## src/rtl/pc_sequencer.sv

```systemverilog
// Control sequencer for an 8-bit program counter: run/halt, stall, relative branch.
// Define PC_SEQ_CALL_EN to compile in the DEPTH-entry call/return stack.
module pc_sequencer #(
  parameter int PC_W  = 8,
  parameter int DEPTH = 4
) (
  input  logic            clk,
  input  logic            startup_n,
  input  logic            start,
  input  logic            halt_req,
  input  logic            stall,
  input  logic            branch_req,
  input  logic [PC_W-1:0] branch_offset,
  input  logic            call_req,
  input  logic            ret_req,
  input  logic [PC_W-1:0] pc,
  output logic            pc_startup,
  output logic [PC_W-1:0] pc_control,
  output logic [PC_W-1:0] jump_offset,
  output logic            busy,
  output logic            done,
  output logic            stack_err
);

  typedef enum logic [1:0] {S_IDLE, S_RUN, S_HALT} state_t;

  localparam logic [PC_W-1:0] ONES = '1;

  state_t r_state;
  state_t w_next_state;

`ifdef PC_SEQ_CALL_EN
  localparam int SP_W  = $clog2(DEPTH + 1);
  localparam int IDX_W = (DEPTH > 1) ? $clog2(DEPTH) : 1;

  logic [PC_W-1:0]  r_stack [DEPTH];
  logic [SP_W-1:0]  r_sp;
  logic             r_stack_err;
  logic [IDX_W-1:0] w_wr_idx;
  logic [IDX_W-1:0] w_rd_idx;
  logic [PC_W-1:0]  w_top;
  logic             w_full;
  logic             w_push;
  logic             w_pop;
  logic             w_err_set;
  logic             w_launch;

  assign w_wr_idx  = IDX_W'(r_sp);
  assign w_rd_idx  = IDX_W'(r_sp - 1'b1);
  assign w_top     = r_stack[w_rd_idx];
  assign w_full    = (r_sp == SP_W'(DEPTH));
  assign w_launch  = (r_state == S_IDLE) && start;
  assign stack_err = r_stack_err;
`else
  logic w_unused;
  assign w_unused  = ret_req ^ (^pc) ^ (DEPTH > 8);
  assign stack_err = 1'b0;
`endif

  always_ff @(posedge clk or negedge startup_n) begin
    if (!startup_n) r_state <= S_IDLE;
    else            r_state <= w_next_state;
  end

  // A hold is pc_control and jump_offset both all-ones: the PC adds 1 - 1.
  always_comb begin
    w_next_state = r_state;
    pc_startup   = 1'b0;
    pc_control   = '0;
    jump_offset  = '0;
    busy         = 1'b0;
    done         = 1'b0;
`ifdef PC_SEQ_CALL_EN
    w_push       = 1'b0;
    w_pop        = 1'b0;
    w_err_set    = 1'b0;
`endif
    case (r_state)
      S_IDLE: begin
        pc_startup = 1'b1;
        if (start) w_next_state = S_RUN;
      end
      S_RUN: begin
        busy = 1'b1;
        if (halt_req) begin
          pc_control   = ONES;
          jump_offset  = ONES;
          w_next_state = S_HALT;
        end else if (stall) begin
          pc_control  = ONES;
          jump_offset = ONES;
`ifdef PC_SEQ_CALL_EN
        end else if (ret_req) begin
          if (r_sp != '0) begin
            w_pop       = 1'b1;
            pc_control  = ONES;
            jump_offset = w_top - pc - 1'b1;
          end else begin
            w_err_set = 1'b1;
          end
        end else if (call_req) begin
          pc_control  = ONES;
          jump_offset = branch_offset;
          if (w_full) w_err_set = 1'b1;
          else        w_push    = 1'b1;
`else
        end else if (call_req) begin
          pc_control  = ONES;
          jump_offset = branch_offset;
`endif
        end else if (branch_req) begin
          pc_control  = ONES;
          jump_offset = branch_offset;
        end
      end
      S_HALT: begin
        pc_control  = ONES;
        jump_offset = ONES;
        done        = 1'b1;
        if (start) w_next_state = S_IDLE;
      end
      default: w_next_state = S_IDLE;
    endcase
  end

`ifdef PC_SEQ_CALL_EN
  // The stack is emptied whenever the sequencer sits in IDLE, so every launch starts clean.
  always_ff @(posedge clk or negedge startup_n) begin
    if (!startup_n) begin
      r_sp <= '0;
      for (int i = 0; i < DEPTH; i++) r_stack[i] <= '0;
    end else if (r_state == S_IDLE) begin
      r_sp <= '0;
    end else if (w_push) begin
      r_stack[w_wr_idx] <= pc + 1'b1;
      r_sp              <= r_sp + 1'b1;
    end else if (w_pop) begin
      r_sp <= r_sp - 1'b1;
    end
  end

  always_ff @(posedge clk or negedge startup_n) begin
    if (!startup_n)     r_stack_err <= 1'b0;
    else if (w_launch)  r_stack_err <= 1'b0;
    else if (w_err_set) r_stack_err <= 1'b1;
  end
`endif

endmodule

```

## config.mk

```make
export PLATFORM = asap7
export DESIGN_NAME = pc_sequencer
export DESIGN_NICKNAME = d
export VERILOG_FILES = /design/src/rtl/pc_sequencer.sv
export SDC_FILE = /design/constraint.sdc
export NUM_CORES = 1
export LEC_CHECK = 0
export ABC_AREA = 1
export BUFFER_PORTS_ARGS = -buffer_cell BUFx2_ASAP7_75t_R
export CAP_MARGIN = 20
export CORE_AREA = 1.2 1.2 5.3 5.5
export CORNER = BC
export CTS_CLUSTER_DIAMETER = 10
export DETAILED_ROUTE_END_ITERATION = 10
export DIE_AREA = 0 0 6.5 6.7
export PLACE_DENSITY = 0.76
export SYNTH_ARGS = -nofsm -noshare
export SYNTH_HDL_FRONTEND = slang
export SYNTH_SLANG_ARGS = --single-unit
export TNS_END_PERCENT = 20
```

## constraint.sdc

```tcl
# times in ps, capacitances in fF
create_clock -name clk -period 240 [get_ports clk]
set_input_delay 72 -clock clk [delete_from_list [all_inputs] [get_ports clk]]
set_output_delay 72 -clock clk [all_outputs]
set_load 3 [all_outputs]
```

== Yosys cells after proc, flatten, opt, wreduce, memory -nomap -nowiden ==
Cells that the tools add are included.
W data, S select, Z words.
Storage, ports and cells
  flip-flop bits (word level): 2
Cells by class
  equal/unequal tests: 5
  multiplexer cells: 17
  reductions and logical operators: 2
Operator list (number)
  $mux W8: 8
  $pmux W8 S2: 2
  $mux W2: 3
  $ne A2 B2 Y1 const B: 3
  $pmux W2 S3: 1
  $mux W1: 3
  $reduce_and A3 Y1: 1
  $eq A2 B1 Y1 const B: 1
  $eq A2 B2 Y1 const B: 1
  $logic_not A2 Y1: 1

== Depth between registers and ports, before layout ==
Gate-level depths: netlist (run 1).
  word-level depth: 5
  mapped depth: 5
  mapped depth without buffers: 4

== Least setup slack after synthesis (run 1) ==
OpenSTA, ideal clock, no wires.
  kind: input to output
  start: in halt_req
  end: out pc_control[1]
  arrival time: 166.1 ps
  data required time: 168.0 ps
  setup slack: 1.9 ps
  stages on the path: 5
  cell sequence: INVx1 -> NAND2x1 -> NOR2x2 -> AOI21x1 -> BUFx2
On the way
  word-level cells in the longest chain between the ends: 2
Ends and longest elaborated chain
  from (decl): RTL line 10  | input logic halt_req,
  $mux W8: RTL line 85  | if (halt_req) begin
  $pmux W8 S2: RTL line 78  | case (r_state)
  to (decl): RTL line 18  | output logic [PC_W-1:0] pc_control,
No other way between the ends.

== Worst setup path after layout (run 1) ==
  start: reg r_state[1]
  end: out jump_offset[4]
On the way
  word-level cells in the longest chain between the ends: 2
  elaborated cells between the ends (all ways): 3
  those cells by class: 2 x eq/ne; 1 x mux
Ends and longest elaborated chain
  from (decl): RTL line 29  | state_t r_state;
  from (signal assigned): RTL line 62  | else r_state <= w_next_state;
  $eq A2 B2 Y1 or $eq A2 B1 Y1 (tied branches): RTL line 78
  $pmux W8 S2 *: RTL line 78
  to (decl): RTL line 19  | output logic [PC_W-1:0] jump_offset,
Every way passes the cells marked *; elsewhere a longest branch is shown, timed or not.

==> results.txt, run 1 <==
----------------------------------------------------
[Outcome]
  Result of the run ... complete, no violations

[Route]
  1st-pass router iterations ... 2
  Routed len/inst ... between 1 and 1.5 um
  Via count normalized by instance count ... roughly 4.5
  DRC violations left ... 0
  Initial DRC Count ... 1
  Vias after detailed routing ... 516
  Final ANT Viol Nets ... 0
  Routed wire length ... between 100 and 150 um

[Yosys]
  Most common library cells after synthesis ... BUFx2 (10), AOI21x1 (9), OAI21x1 (9)
  Synthesized instance count ... 47
  Average instance area after synthesis ... 0.1067 um^2
  Yosys cell types ... 13
  FFs w/ async S/R, synth ... 1.000
  Sequential area share after synthesis ... 0.1512
  Mapped cell area ... roughly 5 um^2
  Post-synth top area share ... 0.2093
  Most common cell in the netlist ... BUFx2
  Largest area contributor in the synthesized netlist ... AOI21x1
  Top cells by area in the synthesized netlist ... AOI21x1 (21%), OAI21x1 (21%), DFFASRHQNx1 (15%)
  Dominant synthesized flop cell ... DFFASRHQNx1
  Synthesis warning total ... 1
  FF+latch count, synth ... 2

[Floorplan]
  Number of rows created at floorplan ... 15
  Die area ... about 44 um^2
  Die extent in y ... ~6.7 um
  Initial core utilization ... 0.3058
  Number of ports placed on the die boundary ... 44
  Width of the chip ... ~6.5 um
  Core Box Area ... between 15 and 20 um^2

[Worst setup path]
  Signal arrival time at the worst endpoint ... 164 ps
  Critical path capture point type ... primary output
  Cell with the largest stage delay on the worst path ... DFFASRHQNx1
  Delay of the slowest cell on the worst path ... about 54 ps
  Critical-path maximum fanout ... 6
  Ordered list of cells on the worst path ... XNOR2x2, BUFx3, AOI21x1, BUFx2
  Required time of the worst setup path ... between 150 and 200 ps
  Crit path launch type ... register
  Setup Crit Path Kind ... register to primary output

[Layout]
  Fraction of layout cells with a size suffix above 1 ... 0.6190
  Area added between synthesis and finish ... 81.38%
  Top Registers ... r_state x2
  Number of diodes added for antenna fixing ... 0
  Number of nets in the final layout ... 110
  Number of flip-flops under the largest register name ... 2
  Largest reg by FF count ... r_state
  Final standard cell area without fillers ... approximately 9.1 um^2

[Clocking]
  Clock slew at the register clock pins of the worst setup and hold paths ... around 5.4 ps
  Total number of clock tree sinks ... 2
  H-tree level count ... 1
  Clk buf depth ... 2
  Cts bufs inserted ... 3
  CTS Hold Bufs ... 0
  Root buffer cell ... BUFx2
  Clock tree from TritonCTS ... built
  Clock latency on the worst-skew pair ... 24 ps

[Place]
  HPWL Detailed ... about 120 um
  Weighted congestion at the end of routability-driven global placement ... 0.4608
  Number of port buffers ... 33
  Dpl cell area ... slightly above 8 um^2

[Timing]
  Minimum period implied by the final worst setup slack ... between 200 and 250 ps
  Total setup violations reported at the end of the flow ... 0
  Final-report hold violation count ... 0
  Worst Max-Slew Pin Slew ... roughly 42 ps
  Final hold slack ... between 40 and 50 ps
  Post-route clock skew ... between 0.4 and 0.5 ps
  Maximum frequency from static timing analysis ... around 4.2 GHz
  Final clock period utilization by the worst path ... 0.9846
  Slew HR ... 0.8682
  Final slew viol count ... 0

[Global routing]
  Aggregate global routing overflow ... 0
  Vias in the first global route ... ~550
  Maximum number of pins on one net before global-route repair ... 9
  GRT Total Usage ... 0.03944
  First-pass GRT wire length ... roughly 220 um

[Power]
  Power Density ... a little under 50000 mW/mm^2
  Switching part of the total ... 0.5142
  P_sw ... around 0.23 mW
  Worst IR drop on VDD ... 11.57 mV
  Leak pwr ... 4.626 nW
  Portion of total power attributed to sequential cells ... 0.063
  Share of power burned in the clock network ... 0.052
  Int Power ... ~0.22 mW
  Combinational group share of total power ... 0.885

[Flow run]
  Max Cap Violations ... 0

[Min path]
  Worst hold path class ... input pin to async pin

----------------------------------------------------
[cell families after synthesis]
logic type                Yosys count  share of synthesized area
AOI/OAI and AO/OA                  19                     0.4477
buffers and inverters              16                     0.2064
and+or+nand+nor                     7                     0.1453
DFF                                 2                     0.1512
other                               2                    0.01744
xor gates and xnor gates            1                    0.03198
[power by group through the flow]
stage / clock, mW / sequential (mW) / combinational (mW)
after floorplan: 0 / 0.0314 / 0.241
after global placement: 0 / 0.0319 / 0.338
after detailed placement: 0 / 0.0321 / 0.342
after CTS: 0.0231 / 0.0319 / 0.342
after global routing: 0.0235 / 0.0285 / 0.410
final: 0.0230 / 0.0280 / 0.392
[area by class of cell]
| type | instances | area, um^2 |
|---|---|---|
| fillers | 90 | 7.305 |
| repair buffers | 43 | 3.601 |
| multi-input cells | 27 | 3.193 |
| well taps | 30 | 0.8748 |
| flip-flops and latches | 2 | 0.7582 |
| inverters | 6 | 0.3208 |
| clock buffers | 3 | 0.2187 |
| tie cells | 3 | 0.1312 |
[stage by stage]
step / setup TNS (ps) / total power, mW / instances / setup WS, ps / utilization
floorplan: 0 / 0.2726 / 48 / 1.944 / -
global placement: 0 / 0.3703 / 107 / 5.232 / 0.5067
detailed placement: 0 / 0.3738 / 107 / 3.080 / 0.5067
CTS: 0 / 0.3974 / 110 / 0.1782 / 0.5200
global route: -7.172 / 0.4623 / 114 / -1.265 / 0.5547
finish: 0 / 0.4431 / 114 / 3.706 / 0.5547
[layer usage]
layer,wire [um],GRT usage,vias to the layer above
M7,0,0,-
M6,0,0,0
M5,11,0.02572,0
M4,20,0.02716,13
M3,62,0.07241,39
M2,44,0.07070,250
M1,-,-,214
[critical path: cells and delay by family (launching register included)]
kind	cells	cell delay [ps]
DFF	1	54
xor gates and xnor gates	1	35
AOI/OAI and AO/OA	1	11
buffers and inverters	2	39
[final timing paths]
| path | from | to | slack [ps] | cells past startpoint |
|---|---|---|---|---|
| hold / removal | startup_n | r_state[1] | 40 | 1 |
| setup reg to reg | r_state[0] | r_state[1] | 131 | 5 |
| max in group asynchronous | startup_n | r_state[0] | 189 | 1 |
| min in group clk | halt_req | r_state[0] | 57 | 2 |
| hold reg to reg | r_state[0] | r_state[0] | 68 | 3 |
| setup / recovery | r_state[1] | jump_offset[4] | 4 | 4 |
[timing repair]
action / in CTS / in global routing
resized for setup: 0 / 12
endpoints found under the setup margin: 0 / 16
endpoints found under the hold margin: 0 / 0
setup buffers: 0 / 4
[placed cells by master, fill, tap and decap left out]
| master | count |
|---|---|
| INVx1 | 4 |
| INVx2 | 1 |
| NAND2x2 | 1 |
| NOR2x2 | 2 |
| BUFx2 | 26 |
| BUFx6f | 3 |
| XNOR2x2 | 1 |
| DFFASRHQNx1 | 2 |
| INVx4 | 1 |
| OAI22x1 | 1 |
| OAI21x1 | 9 |
| NOR2x1 | 1 |
| AOI21x1 | 9 |
| NAND2x1 | 3 |
| TIEHIx1 | 2 |
| TIELOx1 | 1 |
| BUFx3 | 17 |
Note: power is estimated with default switching activity, not from simulation.
==> inputs of run 2 (changes only) <==
--- a/config.mk
+++ b/config.mk
@@ -5,7 +5,6 @@
 export SDC_FILE = /design/constraint.sdc
 export NUM_CORES = 1
 export LEC_CHECK = 0
-export ABC_AREA = 1
 export BUFFER_PORTS_ARGS = -buffer_cell BUFx2_ASAP7_75t_R
 export CAP_MARGIN = 20
 export CORE_AREA = 1.2 1.2 5.3 5.5
@@ -13,7 +12,7 @@
 export CTS_CLUSTER_DIAMETER = 10
 export DETAILED_ROUTE_END_ITERATION = 10
 export DIE_AREA = 0 0 6.5 6.7
-export PLACE_DENSITY = 0.76
+export PLACE_DENSITY = 0.72
 export SYNTH_ARGS = -nofsm -noshare
 export SYNTH_HDL_FRONTEND = slang
 export SYNTH_SLANG_ARGS = --single-unit
==> run 2 against run 1 <==
The run now ends with negative setup slack unresolved. Global-route usage shrank 0.10 points. Die area is the same. Cell count fell by 4.4%. Clock skew rose by 0.29 ps. Utilization fell by 2.8 points. Fmax decreased by 1.9%. First-iteration DRC count unchanged. Largest cell class unchanged. Highest routed layer unchanged.
==> results.txt, run 2 <==
----------------------------------------------------
[Layout]
  Area added between synthesis and finish ... 99.34%
  Most frequent cells in the layout ... BUFx2 (25), AND2x2 (11), BUFx6f (10)
  Final cell count without fillers ... 109 (-4.4%)
  Fill cell total of the finished layout ... 103 (+14%)
  Most frequent standard cell in the layout excluding fill and tap cells ... BUFx2
  Fraction of layout cells with a size suffix above 1 ... 0.8734 (+0.2544)
  Number of diodes added for antenna fixing ... 0 (unchanged)
  Number of flip-flops under the largest register name ... 2 (unchanged)
  Finished Core Util ... 0.5262 (-0.02845)
  Top Registers ... r_state x2
  Number of nets in the final layout ... 105 (-4.5%)
  Largest reg by FF count ... r_state

[Global routing]
  Maximum number of pins on one net before global-route repair ... 10 (+1)
  GRT Total Usage ... 0.03843 (-0.001011)
  Vias in the first global route ... 528 (-4.2%)
  First-pass GRT wire length ... 206 um (-4.6%)
  Aggregate global routing overflow ... 0 (unchanged)

[Flow run]
  Max Cap Violations ... 0 (unchanged)

[Yosys]
  Post-synth top area share ... 0.2222 (+0.01292)
  FF+latch count, synth ... 2 (unchanged)
  Dominant synthesized flop cell ... DFFASRHQNx1
  Share of the synthesized netlist area taken by xor and xnor gates ... 0.03704 (+0.005060)
  Average instance area after synthesis ... 0.1007 um^2 (-5.6%)
  Dominant combinational cell family by area after synthesis ... compound AO/OA/AOI/OAI gates
  Synthesized instance count ... 43 (-8.5%)
  Largest area contributor in the synthesized netlist ... AND2x2
  Post-synthesis compound-gate area fraction ... 0.2929 (-0.1547)
  Most common cell in the netlist ... AND2x2
  Most common library cells after synthesis ... AND2x2 (11), OA21x2 (9), BUFx2 (8)
  Synthesis warning total ... 1 (unchanged)
  Yosys cell types ... 14 (+1)
  FFs w/ async S/R, synth ... 1.000 (unchanged)
  Share of synthesized cell area in and, or, nand and nor gates ... 0.2828 (+0.1375)
  Sequential area share after synthesis ... 0.1751 (+0.02392)
  Top cells by area in the synthesized netlist ... AND2x2 (22%), OA21x2 (21%), DFFASRHQNx1 (18%)
  Adder-Cell Fraction of Synth Area ... 0 (unchanged)
  Mapped cell area ... 4.330 um^2 (-14%)

[Place]
  Number of placed instances, taps included ... 99 (-7.5%)
  Number of port buffers ... 33 (unchanged)
  Weighted congestion at the end of routability-driven global placement ... 0.4822 (+4.6%)
  HPWL Detailed ... 106.1 um (-13%)

[Clocking]
  Clock latency on the worst-skew pair ... 24 ps (about the same)
  Clk buf depth ... 2 (unchanged)
  Root buffer cell ... BUFx2
  Total number of clock tree sinks ... 2 (unchanged)
  Clock slew at the register clock pins of the worst setup and hold paths ... 5 ps (about the same)
  Cts bufs inserted ... 3 (unchanged)
  H-tree level count ... 1 (unchanged)
  Clock tree from TritonCTS ... built

[Worst setup path]
  Count of buffering cells on the critical path with inverters included ... 2 (unchanged)
  Ordered list of cells on the worst path ... BUFx6f, OR2x2, AO21x2, OA21x2, BUFx6f
  Required time of the worst setup path ... 168 ps (about the same)
  Critical-path maximum fanout ... 8 (+2)
  Cell type with the highest occurrence count on the critical path ... BUFx6f
  Critical path's top delay family ... compound AO/OA/AOI/OAI gates
  Delay of the slowest cell on the worst path ... 31 ps (-23 ps)
  Critical path capture point type ... primary output
  Cell with the largest stage delay on the worst path ... OA21x2
  Signal arrival time at the worst endpoint ... 169 ps (+4 ps)
  Crit path launch type ... input pin
  Setup Crit Path Kind ... input pin to primary output

[Timing]
  Worst Max-Slew Pin Slew ... 37.91 ps (-4.269 ps)
  Minimum period implied by the final worst setup slack ... 240.8 ps (+4.469 ps)
  Final clock period utilization by the worst path ... 1.003 (+0.01862)
  Post-route clock skew ... 0.7678 ps (+0.2892 ps)
  RSZ-0062 raised after global routing ... true
  Maximum frequency from static timing analysis ... 4.153 GHz (-1.9%)
  Total setup violations reported at the end of the flow ... 8 (+8)
  Setup slack of the critical path after layout ... -0.7628 ps (-4.469 ps)
  Slew HR ... 0.8815 (+0.01334)
  Final slew viol count ... 0 (unchanged)
  Final-report hold violation count ... 0 (unchanged)

[Min path]
  Worst hold path class ... input pin to async pin

[Route]
  Initial DRC Count ... 1 (unchanged)
  DRC violations left ... 0 (unchanged)
  Vias after detailed routing ... 478 (-7.4%)
  Final ANT Viol Nets ... 0 (unchanged)
  Routed wire length on M3 ... 50 um (-19%)
  M2 Routed Length ... 38 um (-14%)
  Total length of routed M4 wires ... 27 um (+35%)
  Via count normalized by instance count ... 4.385 (-3.1%)
  Routed len/inst ... 1.174 um (-3.0%)
  1st-pass router iterations ... 2 (unchanged)
  Routed wire length ... 128 um (-7.2%)

[Floorplan]
  Die extent in y ... 6.700 um (unchanged)
  Core Box Area ... 16.40 um^2 (unchanged)
  Die area ... 43.55 um^2 (unchanged)
  Number of rows created at floorplan ... 15 (unchanged)
  Width of the chip ... 6.500 um (unchanged)
  Initial core utilization ... 0.2640 (-0.04182)
  Number of ports placed on the die boundary ... 44 (unchanged)

[Outcome]
  Violations in the final reports ... negative setup slack
  Result of the run ... complete, but fails checks

----------------------------------------------------
## run 2: what timing repair did
item,CTS,global route
hold buffers,0,0
setup endpoints to repair,8,12
gates cloned,1,0
pin swaps,2,2
gates resized for setup,20,4
setup buffers,3,3
hold endpoints to repair,0,0
## run 2: metal layers
layer,track usage,vias to the layer above,part of all wire
M7,0,-,0
M6,0,0,0
M5,0.02469,0,0.086
M4,0.04268,14,0.21
M3,0.06860,41,0.39
M2,0.05717,223,0.30
M1,-,200,-
## run 2: kinds of logic after synthesis
group | Yosys count
and+or+nand+nor | 14
AOI/OAI and AO/OA | 12
buffers and inverters | 12
DFF | 2
other | 2
xor gates and xnor gates | 1
## run 2: cell type report
| cell class | count | area, um^2 | area share |
|---|---|---|---|
| inverter | 3 | 0.1312 | 0.01520 |
| multi-input combinational | 28 | 2.756 | 0.3193 |
| sequential | 2 | 0.7582 | 0.08784 |
| tie | 3 | 0.1312 | 0.01520 |
| tap | 30 | 0.8748 | 0.1014 |
| clock buffer | 3 | 0.2187 | 0.02534 |
| timing repair buffer | 40 | 3.762 | 0.4358 |
## run 2: worst paths after layout
path                            start       endpoint  slack [ps]  depth (start not counted)
max reg2reg                r_state[0]     r_state[1]         118                          4
max in group asynchronous   startup_n     r_state[1]         189                          1
min in group clk           r_state[1]     r_state[0]          67                          1
min reg2reg                r_state[1]     r_state[0]          67                          1
max                          halt_req  pc_control[7]        -0.8                          5
min                         startup_n     r_state[0]          40                          1
## run 2: per-stage QoR
step	setup WS [ps]	cell area, um^2	setup TNS [ps]	hold slack, ps
after global placement	-3.518	7.042	-27.94	65.27
after floorplan	8.197	4.374	0	55.10
after CTS	-1.050	8.281	-8.046	40.12
after global routing	-4.209	8.631	-31.71	39.09
final	-0.7628	8.631	-4.949	40.11
after detailed placement	-5.202	7.042	-41.08	65.35
Power of run 2 is left out: the tool's default activity adds up to more than one toggle a clock period on the data nets, which glitch-free logic cannot reach.
